`config.mk`:
```
export PLATFORM = ihp-sg13g2
export DESIGN_NAME = burst_req_gen
export DESIGN_NICKNAME = d
export VERILOG_FILES = /design/src/rtl/burst_pkg.sv /design/src/rtl/burst_cmd_fifo.sv /design/src/rtl/burst_req_gen.sv
export SDC_FILE = /design/constraint.sdc
export NUM_CORES = 1
export LEC_CHECK = 0
export BUFFER_PORTS_ARGS = -buffer_cell sg13g2_buf_2
export CORE_MARGIN = 22
export CORE_UTILIZATION = 58
export DETAILED_ROUTE_END_ITERATION = 8
export HOLD_SLACK_MARGIN = 0.12
export PLACE_DENSITY = 0.81
export SLEW_MARGIN = 20
export SYNTH_ARGS = -nofsm -noshare
export SYNTH_HDL_FRONTEND = slang
export SYNTH_HIERARCHICAL = 1
export SYNTH_SLANG_ARGS = --single-unit
```
`constraint.sdc`:
```
create_clock -name i_clk -period 1.95 [get_ports i_clk]
set_input_delay 0.39 -clock i_clk [delete_from_list [all_inputs] [get_ports i_clk]]
set_output_delay 0.39 -clock i_clk [all_outputs]
set_load 0.02 [all_outputs]
```
`src/rtl/burst_pkg.sv`:
```
// Shared types, constants and length helpers for the burst request generator.
package burst_pkg;

    localparam int MAX_BURST = 8;
    localparam int LEN_W     = 4;

    typedef enum logic [1:0] {
        IDLE,
        REQ,
        ACTIVE
    } state_t;

    // The grant generator encodes a full burst of MAX_BURST as zero.
    function automatic logic [2:0] len_to_num_grants(input logic [LEN_W-1:0] len);
        logic [2:0] ng;
        if (len == LEN_W'(MAX_BURST)) begin
            ng = 3'd0;
        end else begin
            ng = len[2:0];
        end
        return ng;
    endfunction

    function automatic logic len_legal(input logic [LEN_W-1:0] len);
        return (len != '0) && (len <= LEN_W'(MAX_BURST));
    endfunction

endpackage

```
`src/rtl/burst_cmd_fifo.sv`:
```
// Synchronous command FIFO holding burst lengths; pointers carry an extra wrap bit.
module burst_cmd_fifo
    import burst_pkg::*;
#(
    parameter int unsigned FIFO_DEPTH = 4
) (
    input  logic             i_clk,
    input  logic             i_reset,
    input  logic             i_push,
    input  logic [LEN_W-1:0] i_data,
    input  logic             i_pop,
    output logic             o_full,
    output logic             o_empty,
    output logic [LEN_W-1:0] o_head
);

    localparam int unsigned PTR_W = $clog2(FIFO_DEPTH);

    logic [LEN_W-1:0] r_mem [FIFO_DEPTH];
    logic [PTR_W:0]   r_wr_ptr;
    logic [PTR_W:0]   r_rd_ptr;
    logic             w_do_push;
    logic             w_do_pop;

    assign o_empty = (r_wr_ptr == r_rd_ptr);
    assign o_full  = (r_wr_ptr[PTR_W] != r_rd_ptr[PTR_W]) &&
                     (r_wr_ptr[PTR_W-1:0] == r_rd_ptr[PTR_W-1:0]);
    assign o_head  = r_mem[r_rd_ptr[PTR_W-1:0]];

    assign w_do_push = i_push && !o_full;
    assign w_do_pop  = i_pop && !o_empty;

    always_ff @(posedge i_clk or posedge i_reset) begin
        if (i_reset) begin
            r_wr_ptr <= '0;
            r_rd_ptr <= '0;
        end else begin
            if (w_do_push) begin
                r_wr_ptr <= r_wr_ptr + 1'b1;
            end
            if (w_do_pop) begin
                r_rd_ptr <= r_rd_ptr + 1'b1;
            end
        end
    end

    always_ff @(posedge i_clk) begin
        if (w_do_push) begin
            r_mem[r_wr_ptr[PTR_W-1:0]] <= i_data;
        end
    end

endmodule

```
`src/rtl/burst_req_gen.sv`:
```
// Queues burst commands and issues them to the grant generator, checking the gnt/last stream.
// Optional stats counters are built when BURST_REQ_GEN_STATS_EN is defined.
module burst_req_gen
    import burst_pkg::*;
#(
    parameter int unsigned FIFO_DEPTH = 4
) (
    input  logic             i_clk,
    input  logic             i_reset,
    input  logic             i_cmd_valid,
    output logic             o_cmd_ready,
    input  logic [LEN_W-1:0] i_cmd_len,
    output logic             o_req,
    output logic [2:0]       o_num_grants,
    input  logic             i_gnt,
    input  logic             i_last,
    output logic             o_done,
    output logic [LEN_W-1:0] o_done_len,
    output logic             o_bad_cmd,
    output logic             o_err,
    output logic             o_err_sticky
`ifdef BURST_REQ_GEN_STATS_EN
    ,
    output logic [15:0]      o_burst_cnt,
    output logic [19:0]      o_beat_cnt
`endif
);

    state_t           r_state;
    state_t           w_state_d;
    logic [LEN_W-1:0] r_cur_len;
    logic [LEN_W-1:0] w_cur_len_d;
    logic [LEN_W-1:0] r_cnt;
    logic [LEN_W-1:0] w_cnt_d;
    logic [LEN_W-1:0] w_cnt_inc;
    logic [2:0]       r_num_grants;
    logic [2:0]       w_num_grants_d;
    logic             r_done;
    logic [LEN_W-1:0] r_done_len;
    logic             r_bad_cmd;
    logic             r_err;
    logic             r_err_sticky;

    logic             w_accept;
    logic             w_push;
    logic             w_bad_set;
    logic             w_pop;
    logic             w_done_set;
    logic             w_err_set;
    logic             w_fifo_full;
    logic             w_fifo_empty;
    logic [LEN_W-1:0] w_head;

    burst_cmd_fifo #(
        .FIFO_DEPTH(FIFO_DEPTH)
    ) u_fifo (
        .i_clk   (i_clk),
        .i_reset (i_reset),
        .i_push  (w_push),
        .i_data  (i_cmd_len),
        .i_pop   (w_pop),
        .o_full  (w_fifo_full),
        .o_empty (w_fifo_empty),
        .o_head  (w_head)
    );

    // Illegal lengths are still handshaken so the client never stalls on them.
    assign o_cmd_ready = !w_fifo_full;
    assign w_accept    = i_cmd_valid && o_cmd_ready;
    assign w_push      = w_accept && len_legal(i_cmd_len);
    assign w_bad_set   = w_accept && !len_legal(i_cmd_len);

    assign w_cnt_inc = (r_cnt < LEN_W'(MAX_BURST)) ? (r_cnt + LEN_W'(1)) : r_cnt;

    always_comb begin
        w_state_d      = r_state;
        w_cur_len_d    = r_cur_len;
        w_cnt_d        = r_cnt;
        w_num_grants_d = r_num_grants;
        w_pop          = 1'b0;
        w_done_set     = 1'b0;
        w_err_set      = 1'b0;

        unique case (r_state)
            IDLE: begin
                if (i_gnt) begin
                    w_err_set = 1'b1;
                end else if (!w_fifo_empty) begin
                    w_pop          = 1'b1;
                    w_cur_len_d    = w_head;
                    w_num_grants_d = len_to_num_grants(w_head);
                    w_state_d      = REQ;
                end
            end
            REQ: begin
                w_err_set = i_gnt;
                w_cnt_d   = '0;
                w_state_d = ACTIVE;
            end
            ACTIVE: begin
                if (!i_gnt) begin
                    w_err_set = 1'b1;
                    w_state_d = IDLE;
                end else if (i_last && (w_cnt_inc == r_cur_len)) begin
                    w_done_set = 1'b1;
                    w_state_d  = IDLE;
                end else if (i_last || (w_cnt_inc == r_cur_len)) begin
                    w_err_set = 1'b1;
                    w_state_d = IDLE;
                end else begin
                    w_cnt_d = w_cnt_inc;
                end
            end
            default: begin
                w_state_d = IDLE;
            end
        endcase
    end

    always_ff @(posedge i_clk or posedge i_reset) begin
        if (i_reset) begin
            r_state      <= IDLE;
            r_cur_len    <= '0;
            r_cnt        <= '0;
            r_num_grants <= '0;
        end else begin
            r_state      <= w_state_d;
            r_cur_len    <= w_cur_len_d;
            r_cnt        <= w_cnt_d;
            r_num_grants <= w_num_grants_d;
        end
    end

    always_ff @(posedge i_clk or posedge i_reset) begin
        if (i_reset) begin
            r_done       <= 1'b0;
            r_done_len   <= '0;
            r_bad_cmd    <= 1'b0;
            r_err        <= 1'b0;
            r_err_sticky <= 1'b0;
        end else begin
            r_done    <= w_done_set;
            r_bad_cmd <= w_bad_set;
            r_err     <= w_err_set;
            if (w_done_set) begin
                r_done_len <= r_cur_len;
            end
            if (w_err_set) begin
                r_err_sticky <= 1'b1;
            end
        end
    end

    assign o_req        = (r_state == REQ);
    assign o_num_grants = r_num_grants;
    assign o_done       = r_done;
    assign o_done_len   = r_done_len;
    assign o_bad_cmd    = r_bad_cmd;
    assign o_err        = r_err;
    assign o_err_sticky = r_err_sticky;

`ifdef BURST_REQ_GEN_STATS_EN
    logic [15:0] r_burst_cnt;
    logic [19:0] r_beat_cnt;
    logic [20:0] w_beat_sum;

    assign w_beat_sum = {1'b0, r_beat_cnt} + 21'(r_cur_len);

    // Burst count wraps; beat total saturates.
    always_ff @(posedge i_clk or posedge i_reset) begin
        if (i_reset) begin
            r_burst_cnt <= '0;
            r_beat_cnt  <= '0;
        end else if (w_done_set) begin
            r_burst_cnt <= r_burst_cnt + 16'd1;
            r_beat_cnt  <= w_beat_sum[20] ? '1 : w_beat_sum[19:0];
        end
    end

    assign o_burst_cnt = r_burst_cnt;
    assign o_beat_cnt  = r_beat_cnt;
`endif

endmodule
```
==> flow_metrics.py, run 1 <==
metrics = {
    "cells_and_area": {
        "stdcell_count": 215,
        "final_layout_size_suffix_gt1_frac": 0.181,
        "finalNetCount": 226,
        "synthToLayoutAreaGrowth_pct": 6.99,
        "diodes": 0,
    },
    "global_route": {
        "grt-ovfl-total": 0,
        "grtUsagemetal3": 0.0744,
        "track_usage": 0.0530,
        "first_global_vias": 1366,
        "use_metal2": 0.147,
        "grt_busiest_layer": "Metal2",
        "grt_pass1_wl_um": 8960,
        "grt_use_metal4": 0,
        "antenna_found_initial": 0,
        "grt_max_degree": 9,
    },
    "yosys": {
        "synth_largest_area_cell": "dfrbpq_1",
        "syn-mean-instance-area_um2": 21.5,
        "syn_inst": 175,
        "synth_common_cells": "dfrbpq_1 (40), mux2_1 (25), inv_1 (14)",
        "synth_warnings": 4,
        "synth_top_cell_area_share": 0.520,
        "yosysMostFrequentCell": "dfrbpq_1",
        "synth_ff_type": "dfrbpq_1",
        "ys_seq_elements": 40,
        "syn-cell-area_um2": 3760,
        "ys_seq_area_frac": 0.520,
        "ys_types": 32,
        "synth_area_leaders": "dfrbpq_1 (52%), mux2_1 (12%), xnor2_1 (4.2%)",
    },
    "die": {
        "die-area_um2": 15500,
        "fp.coreArea_um2": 6360,
        "io_pins": 22,
        "start_util": 0.592,
        "die_x_um": 125,
        "nWellTaps": 0,
        "rows": 21,
        "die_h_um": 125,
    },
    "sta": {
        "setup_viol": 0,
        "period_share": 0.853,
        "max_freq_mhz": 602,
        "skew_ps": 5.25,
        "worst_pin_slew_ps": 412,
        "maxSlewHeadroom": 0.836,
        "drv_fanout": 0,
        "rsz0062_at_grt": "no",
        "hold_viol": 0,
        "slew_violations": 0,
        "fin_crit_ps": 1660,
        "tns_ps": 0,
    },
    "detailed_routing": {
        "route.metal4.wl_um": 139,
        "vias": 1361,
        "drt-total-wl_um": 5650,
        "wl_metal3_um": 2170,
        "first_pass_iters": 4,
        "metal2_length_um": 3340,
        "postRouteAntennaNets": 0,
        "wl_per_cell_um": 26.3,
        "via_per_inst": 6.33,
        "drcViolationCount": 0,
        "dr.first_iter.drc_count": 71,
    },
    "pwr": {
        "pwr-share-comb": 0.298,
        "seqPwrFrac": 0.587,
        "p_leak_nw": 168,
        "p_per_area_nw_per_um2": 748,
        "vdd_drop_max_uv": 3400,
        "p_int_mw": 2.23,
        "pwr-share-clk": 0.115,
        "switching_share": 0.259,
        "p_sw_mw": 0.781,
    },
    "placed_design": {
        "dp_hpwl_um": 4410,
        "port_buffers": 21,
        "dp.cells": 206,
        "place_congestion": 0.499,
    },
    "clocking": {
        "ctsResizeCount": 0,
        "cts_tree": "built",
        "cts_buffer_depth": 2,
        "clockRootBuffer": "buf_4",
        "ctsHoldBuffers": 0,
        "postCtsSetupBuffers": 0,
        "insertion_delay_ps": 220,
        "clk_pin_slew_ps": 40,
        "cts.sinks": 40,
        "ctsHtreeMaxLevel": 3,
        "cts-buffers-inserted": 9,
    },
    "critical_path": {
        "required_ps": 2060,
        "cp-start-kind": "register",
        "rrSetupSlack_ps": 290,
        "crit_fanout": 7,
        "crit_arrival_ps": 1770,
        "cp-end-kind": "register",
        "path_class": "reg2reg",
    },
    "run_status": {
        "status": "finished, final reports clean",
    },
    "run": {
        "drv_cap": 0,
    },
    "hold_path": {
        "hold_class": "reg2reg",
    },
}
cells by family (layout without fill, tap and decap cells):
family,after synthesis,in the layout,share of synthesized area
buffers and inverters,24,49,0.0742
and+or+nand+nor,55,55,0.152
xor gates and xnor gates,12,12,0.0463
DFF,40,40,0.520
muxes,31,31,0.172
other,1,16,0.00193
AOI/OAI and AO/OA,12,12,0.0337
state kept, by name (all words and copies together), names as in the netlist:
name,flops
r_state,2
u_fifo/r_rd_ptr,3
o_num_grants,2
u_fifo/r_wr_ptr,3
o_bad_cmd,1
o_done_len,4
r_cur_len,2
u_fifo/r_mem,16
o_err_sticky,1
r_cnt,4
o_err,1
o_done,1
metal layers:
metal	part of all wire	vias to the layer above
Metal5	0	-
Metal4	0.025	0
Metal3	0.38	29
Metal2	0.59	622
Metal1	-	710
placed cells by master, fill, tap and decap left out, drive strengths merged, types with 2 or more instances in the layout:
master	count
xnor2	11
nor2b	5
a21o	3
nor2	2
buf	35
mux4	4
mux2	27
inv	14
and2	5
nand3	7
and3	3
nand2	10
nand2b	5
dfrbpq	40
nand4	5
nor3	4
a21oi	2
tiehi	16
o21ai	6
nor4	7
power by group through the flow:
stage	logic, mW	clock network [mW]	registers (mW)
finish	0.897	0.348	1.77
global route	0.983	0.383	1.79
floorplan	0.791	0	1.73
global placement	0.854	0	1.76
CTS	0.905	0.357	1.77
detailed placement	0.896	0	1.78
critical path: stages, from the launching register on:
cell and delay [ps]:
dfrbpq_1 310, xnor2_1 150, nand3_1 150, inv_1 70, nor2b_1 90, and2_1 170, nand3_1 160, nor2b_1 240
mux2_1 210
worst paths after layout:
check	start	end	cells after the start
max	u_fifo/r_rd_ptr[1]	u_fifo/r_mem[3][0]	8
min	o_err_sticky	o_err_sticky	2
max reg2reg	u_fifo/r_rd_ptr[1]	u_fifo/r_mem[3][0]	8
min reg2reg	o_err_sticky	o_err_sticky	2
max in group asynchronous	i_reset	o_done_len[2]	3
min in group asynchronous	i_reset	u_fifo/r_rd_ptr[2]	2
cell type report:
class,instances,area [um^2]
sequential,40,1960
clock buffer,9,131
timing repair buffer,26,227
tie,16,116
fill,310,2340
multi-input combinational,110,1520
inverter,14,76.2
through the flow:
stage	worst slack [ps]	cell area [um^2]	utilization	hold WS (ps)	power, mW
3_3_place_gp	366	3900	0.612	271	2.62
2_1_floorplan	536	3870	-	292	2.52
5_1_grt	119	4030	0.633	325	3.16
3_5_place_dp	296	3900	0.612	273	2.68
4_1_cts	293	4030	0.633	285	3.03
6_report	288	4030	0.633	285	3.01
Power figures use the tool's default switching activity.
==> inputs of run 2 (changes only) <==
--- a/config.mk
+++ b/config.mk
@@ -6,6 +6,7 @@
 export NUM_CORES = 1
 export LEC_CHECK = 0
 export BUFFER_PORTS_ARGS = -buffer_cell sg13g2_buf_2
+export CORE_ASPECT_RATIO = 0.6
 export CORE_MARGIN = 22
 export CORE_UTILIZATION = 58
 export DETAILED_ROUTE_END_ITERATION = 8
==> flow_metrics.py, run 2 (synthesized netlist as in run 1, its figures left out) <==
metrics = {
    "clocking": {
        "cts_tree": "built",
        "postCtsSetupBuffers": 0,
        "cts-buffers-inserted": 9,
        "clk_pin_slew_ps": 40,
        "insertion_delay_ps": 220,
        "cts.sinks": 40,
        "clockRootBuffer": "buf_4",
        "ctsHoldBuffers": 0,
        "ctsHtreeMaxLevel": 3,
        "ctsResizeCount": 0,
        "cts_buffer_depth": 2,
    },
    "cells_and_area": {
        "largest_reg_flops": 16,
        "final-seq-area_um2": 1960,
        "fillCellCount": 285,
        "final_common_cell": "dfrbpq_1",
        "synthToLayoutAreaGrowth_pct": 6.99,
        "layout_common_cells": "dfrbpq_1 (40), mux2_1 (25), buf_2 (21), tiehi (16), inv_1 (14)",
        "final_layout_size_suffix_gt1_frac": 0.181,
        "multi_input_area_um2": 1520,
        "diodes": 0,
        "finalNetCount": 226,
        "final_area_um2": 4030,
    },
    "critical_path": {
        "reg2reg_from": "u_fifo/r_rd_ptr[1]",
        "crit_arrival_ps": 1820,
        "cp-end-kind": "register",
        "path_class": "reg2reg",
        "cp-start-kind": "register",
        "rrSetupSlack_ps": 240,
        "rr_endpoint": "u_fifo/r_mem[3][0]",
        "crit_fanout": 7,
        "reg2regPathDepth": 8,
        "critPathLaunch": "u_fifo/r_rd_ptr[1]",
        "required_ps": 2060,
    },
    "detailed_routing": {
        "drt-total-wl_um": 5470,
        "first_pass_iters": 4,
        "via_per_inst": 6.18,
        "metal2_length_um": 2830,
        "wl_metal3_um": 2490,
        "vias": 1328,
        "dr.first_iter.drc_count": 116,
        "postRouteAntennaNets": 0,
        "wl_per_cell_um": 25.4,
        "route.metal4.wl_um": 142,
        "drcViolationCount": 0,
    },
    "hold_path": {
        "min_from": "o_err_sticky",
        "min_to": "o_err_sticky",
        "hold_depth": 2,
        "hold_class": "reg2reg",
    },
    "run_status": {
        "status": "finished, final reports clean",
    },
    "sta": {
        "slew_violations": 0,
        "fin_crit_ps": 1710,
        "setup_viol": 0,
        "tns_ps": 0,
        "hold_viol": 0,
        "worst_pin_slew_ps": 413,
        "maxSlewHeadroom": 0.835,
        "rsz0062_at_grt": "no",
        "max_freq_mhz": 585,
        "skew_ps": 3.75,
        "drv_fanout": 0,
        "period_share": 0.877,
    },
    "global_route": {
        "antenna_found_initial": 0,
        "first_global_vias": 1316,
        "track_usage": 0.0504,
        "grt_pass1_wl_um": 8520,
        "grt-ovfl-total": 0,
        "grt_max_degree": 9,
    },
    "placed_design": {
        "dpl_cell_area_um2": 3900,
        "dp_hpwl_um": 4390,
        "port_buffers": 21,
        "place_congestion": 0.484,
    },
    "die": {
        "start_util": 0.600,
        "die_h_um": 106,
        "io_pins": 22,
        "die_x_um": 148,
        "nWellTaps": 0,
        "fp.coreArea_um2": 6270,
        "rows": 16,
        "die-area_um2": 15700,
    },
    "pwr": {
        "p_leak_nw": 165,
        "vdd_drop_max_uv": 8320,
        "p_per_area_nw_per_um2": 742,
    },
    "run": {
        "drv_cap": 0,
    },
}
-- run 2: cell counts in the layout (fill, tap and decap cells not counted) --
No cell type changed its count.
-- run 2: metrics by stage --
step / worst slack (ps) / cells / util / hold WS (ps) / total power, mW
floorplan: 536 / 190 / - / 292 / 2.52
global placement: 342 / 206 / 0.622 / 269 / 2.63
detailed placement: 249 / 206 / 0.622 / 275 / 2.67
CTS: 242 / 215 / 0.642 / 288 / 3.00
global route: 54.8 / 215 / 0.642 / 299 / 3.14
finish: 240 / 215 / 0.642 / 283 / 2.99
-- run 2: layer usage --
layer / global-route usage / vias up / share of wire
Metal5: 0 / - / 0.00091
Metal4: 0 / 2 / 0.026
Metal3: 0.0819 / 27 / 0.46
Metal2: 0.126 / 591 / 0.52
Metal1: - / 708 / -
-- run 2: power breakdown --
part	total, mW	internal [mW]	switching (mW)
registers	1.76	1.58	0.187
clock network	0.337	0.169	0.168
logic	0.889	0.485	0.404
total	2.99	2.23	0.759
-- run 2: worst max-delay path by stage --
stage                                    end  slack (ps)  depth (start not counted)
after floorplan           u_fifo/r_mem[3][0]         540                          6
after global placement    u_fifo/r_mem[3][2]         340                          7
after detailed placement  u_fifo/r_mem[3][0]         250                          8
after CTS                 u_fifo/r_mem[3][0]         240                          8
after global routing      u_fifo/r_mem[3][0]          50                          8
final                     u_fifo/r_mem[3][0]         240                          8
-- run 2: area by class of cell --
class / instances / share of cell area
Tie cell: 16 / 0.0288
Multi-Input combinational cell: 110 / 0.377
Timing Repair Buffer: 26 / 0.0563
Inverter: 14 / 0.0189
Sequential cell: 40 / 0.486
Clock buffer: 9 / 0.0324
-- run 2: worst max-delay path: stages (launching register included) --
cell      delay (ps)
dfrbpq_1         310
xnor2_1          160
nand3_1          160
inv_1             70
nor2b_1           90
and2_1           170
nand3_1          170
nor2b_1          250
mux2_1           220
==> inputs of run 3 (changes only) <==
--- a/config.mk
+++ b/config.mk
@@ -6,12 +6,11 @@
 export NUM_CORES = 1
 export LEC_CHECK = 0
 export BUFFER_PORTS_ARGS = -buffer_cell sg13g2_buf_2
-export CORE_ASPECT_RATIO = 0.6
 export CORE_MARGIN = 22
-export CORE_UTILIZATION = 58
+export CORE_UTILIZATION = 62
 export DETAILED_ROUTE_END_ITERATION = 8
 export HOLD_SLACK_MARGIN = 0.12
-export PLACE_DENSITY = 0.81
+export PLACE_DENSITY = 0.86
 export SLEW_MARGIN = 20
 export SYNTH_ARGS = -nofsm -noshare
 export SYNTH_HDL_FRONTEND = slang
==> constraint.sdc (replaced) <==
create_clock -name i_clk -period 2.1 [get_ports i_clk]
set_input_delay 0.42 -clock i_clk [delete_from_list [all_inputs] [get_ports i_clk]]
set_output_delay 0.42 -clock i_clk [all_outputs]
set_load 0.02 [all_outputs]
==> flow_metrics.py, run 3 (synthesized netlist as in run 1, its figures left out) <==
metrics = {
    "run_status": {
        "status": "finished, final reports clean",
    },
    "critical_path": {
        "rrSetupSlack_ps": 390,
        "reg2regPathDepth": 8,
        "critPathSlowestCell": "dfrbpq_1",
        "reg2reg_from": "u_fifo/r_rd_ptr[1]",
        "path_class": "reg2reg",
        "crit_buf_inv": 1,
        "cp-end-kind": "register",
        "cp-start-kind": "register",
        "cpPeakStageDelay_ps": 310,
        "cpLargestDelayFamily": "simple AND/OR/NAND/NOR gates",
        "crit_chain": "xnor2_1, nand3_1, inv_1, nor2b_1, and2_1, nand3_1, nor2b_1, mux2_1",
        "rr_endpoint": "u_fifo/r_mem[3][0]",
        "crit_fanout": 7,
        "required_ps": 2210,
        "crit_arrival_ps": 1820,
    },
    "cells_and_area": {
        "stdcell_count": 215,
        "largest_reg_flops": 16,
        "diodes": 0,
        "final_layout_size_suffix_gt1_frac": 0.181,
        "final_common_cell": "dfrbpq_1",
        "finalNetCount": 226,
        "layout_common_cells": "dfrbpq_1 (40), mux2_1 (25), buf_2 (21), tiehi (16), inv_1 (14)",
        "final_area_um2": 4030,
        "synthToLayoutAreaGrowth_pct": 6.99,
        "utilization": 0.685,
    },
    "clocking": {
        "cts-buffers-inserted": 9,
        "ctsHtreeMaxLevel": 3,
        "cts.sinks": 40,
        "ctsHoldBuffers": 0,
        "cts_buffer_depth": 2,
        "ctsResizeCount": 0,
        "cts_tree": "built",
        "clk_pin_slew_ps": 40,
        "postCtsSetupBuffers": 0,
        "clockRootBuffer": "buf_4",
        "insertion_delay_ps": 220,
    },
    "detailed_routing": {
        "via_per_inst": 6.14,
        "first_pass_iters": 4,
        "postRouteAntennaNets": 0,
        "dr.first_iter.drc_count": 76,
        "route.metal4.wl_um": 55,
        "wl_per_cell_um": 26.3,
        "metal2_length_um": 3500,
        "vias": 1321,
        "drcViolationCount": 0,
        "wl_metal3_um": 2110,
        "drt-total-wl_um": 5660,
    },
    "die": {
        "fp.coreArea_um2": 5880,
        "die_h_um": 122,
        "start_util": 0.640,
        "rows": 20,
        "io_pins": 22,
        "die-area_um2": 14900,
        "nWellTaps": 0,
        "die_x_um": 122,
    },
    "sta": {
        "slew_violations": 0,
        "hold_viol": 0,
        "period_share": 0.816,
        "max_freq_mhz": 584,
        "drv_fanout": 0,
        "tns_ps": 0,
        "whs_ps": 288,
        "rsz0062_at_grt": "no",
        "fin_ws_ps": 387,
        "setup_viol": 0,
        "skew_ps": 4.27,
        "maxSlewHeadroom": 0.833,
        "fin_crit_ps": 1710,
        "worst_pin_slew_ps": 418,
    },
    "global_route": {
        "grt_pass1_wl_um": 9200,
        "track_usage": 0.0586,
        "first_global_vias": 1414,
        "antenna_found_initial": 0,
        "grt_max_degree": 9,
        "grt-ovfl-total": 0,
    },
    "hold_path": {
        "hold_class": "reg2reg",
        "min_to": "o_err_sticky",
        "hold_depth": 2,
        "min_from": "o_err_sticky",
    },
    "placed_design": {
        "dp_hpwl_um": 4340,
        "port_buffers": 21,
        "place_congestion": 0.483,
        "dpl_cell_area_um2": 3900,
        "preCtsSetupSlack_ps": 414,
        "dp.cells": 206,
    },
    "pwr": {
        "vdd_drop_max_uv": 4010,
        "p_leak_nw": 137,
        "power_mw": 2.79,
        "p_per_area_nw_per_um2": 692,
    },
    "run": {
        "drv_cap": 0,
    },
}
-- run 3: cell counts in the layout (fill, tap and decap cells not counted) --
No cell type changed its count.
-- run 3: tightest hold or removal path, cell delays in order (launching register included) --
cell      delay (ps)
dfrbpq_1         180
inv_1             40
o21ai_1           40
-- run 3: worst max path at each step --
stage / from / endpoint / slack [ps] / cells past startpoint
2_1_floorplan: i_cmd_len[2] / u_fifo/r_mem[3][0] / 660 / 6
3_3_place_gp: i_cmd_len[2] / u_fifo/r_mem[3][0] / 490 / 7
3_5_place_dp: u_fifo/r_rd_ptr[1] / u_fifo/r_mem[3][0] / 410 / 8
4_1_cts: u_fifo/r_rd_ptr[1] / u_fifo/r_mem[3][0] / 400 / 8
5_1_grt: u_fifo/r_rd_ptr[1] / u_fifo/r_mem[3][0] / 180 / 8
6_report: u_fifo/r_rd_ptr[1] / u_fifo/r_mem[3][0] / 390 / 8
-- run 3: layout make-up --
cell class	count	area, um^2
fillers	280	1850
clock buffers	9	131
multi-input cells	110	1520
flip-flops and latches	40	1960
repair buffers	26	227
tie cells	16	116
inverters	14	76.2
-- run 3: layer usage --
layer   GRT usage  vias to the layer above  part of all wire
Metal5          0                        -                 0
Metal4          0                        0            0.0097
Metal3     0.0777                       20              0.37
Metal2      0.169                      595              0.62
Metal1          -                      706                 -
-- run 3: where the power goes --
group / internal [mW] / switching, mW
clock network: 0.157 / 0.164
registers: 1.46 / 0.177
logic: 0.450 / 0.378
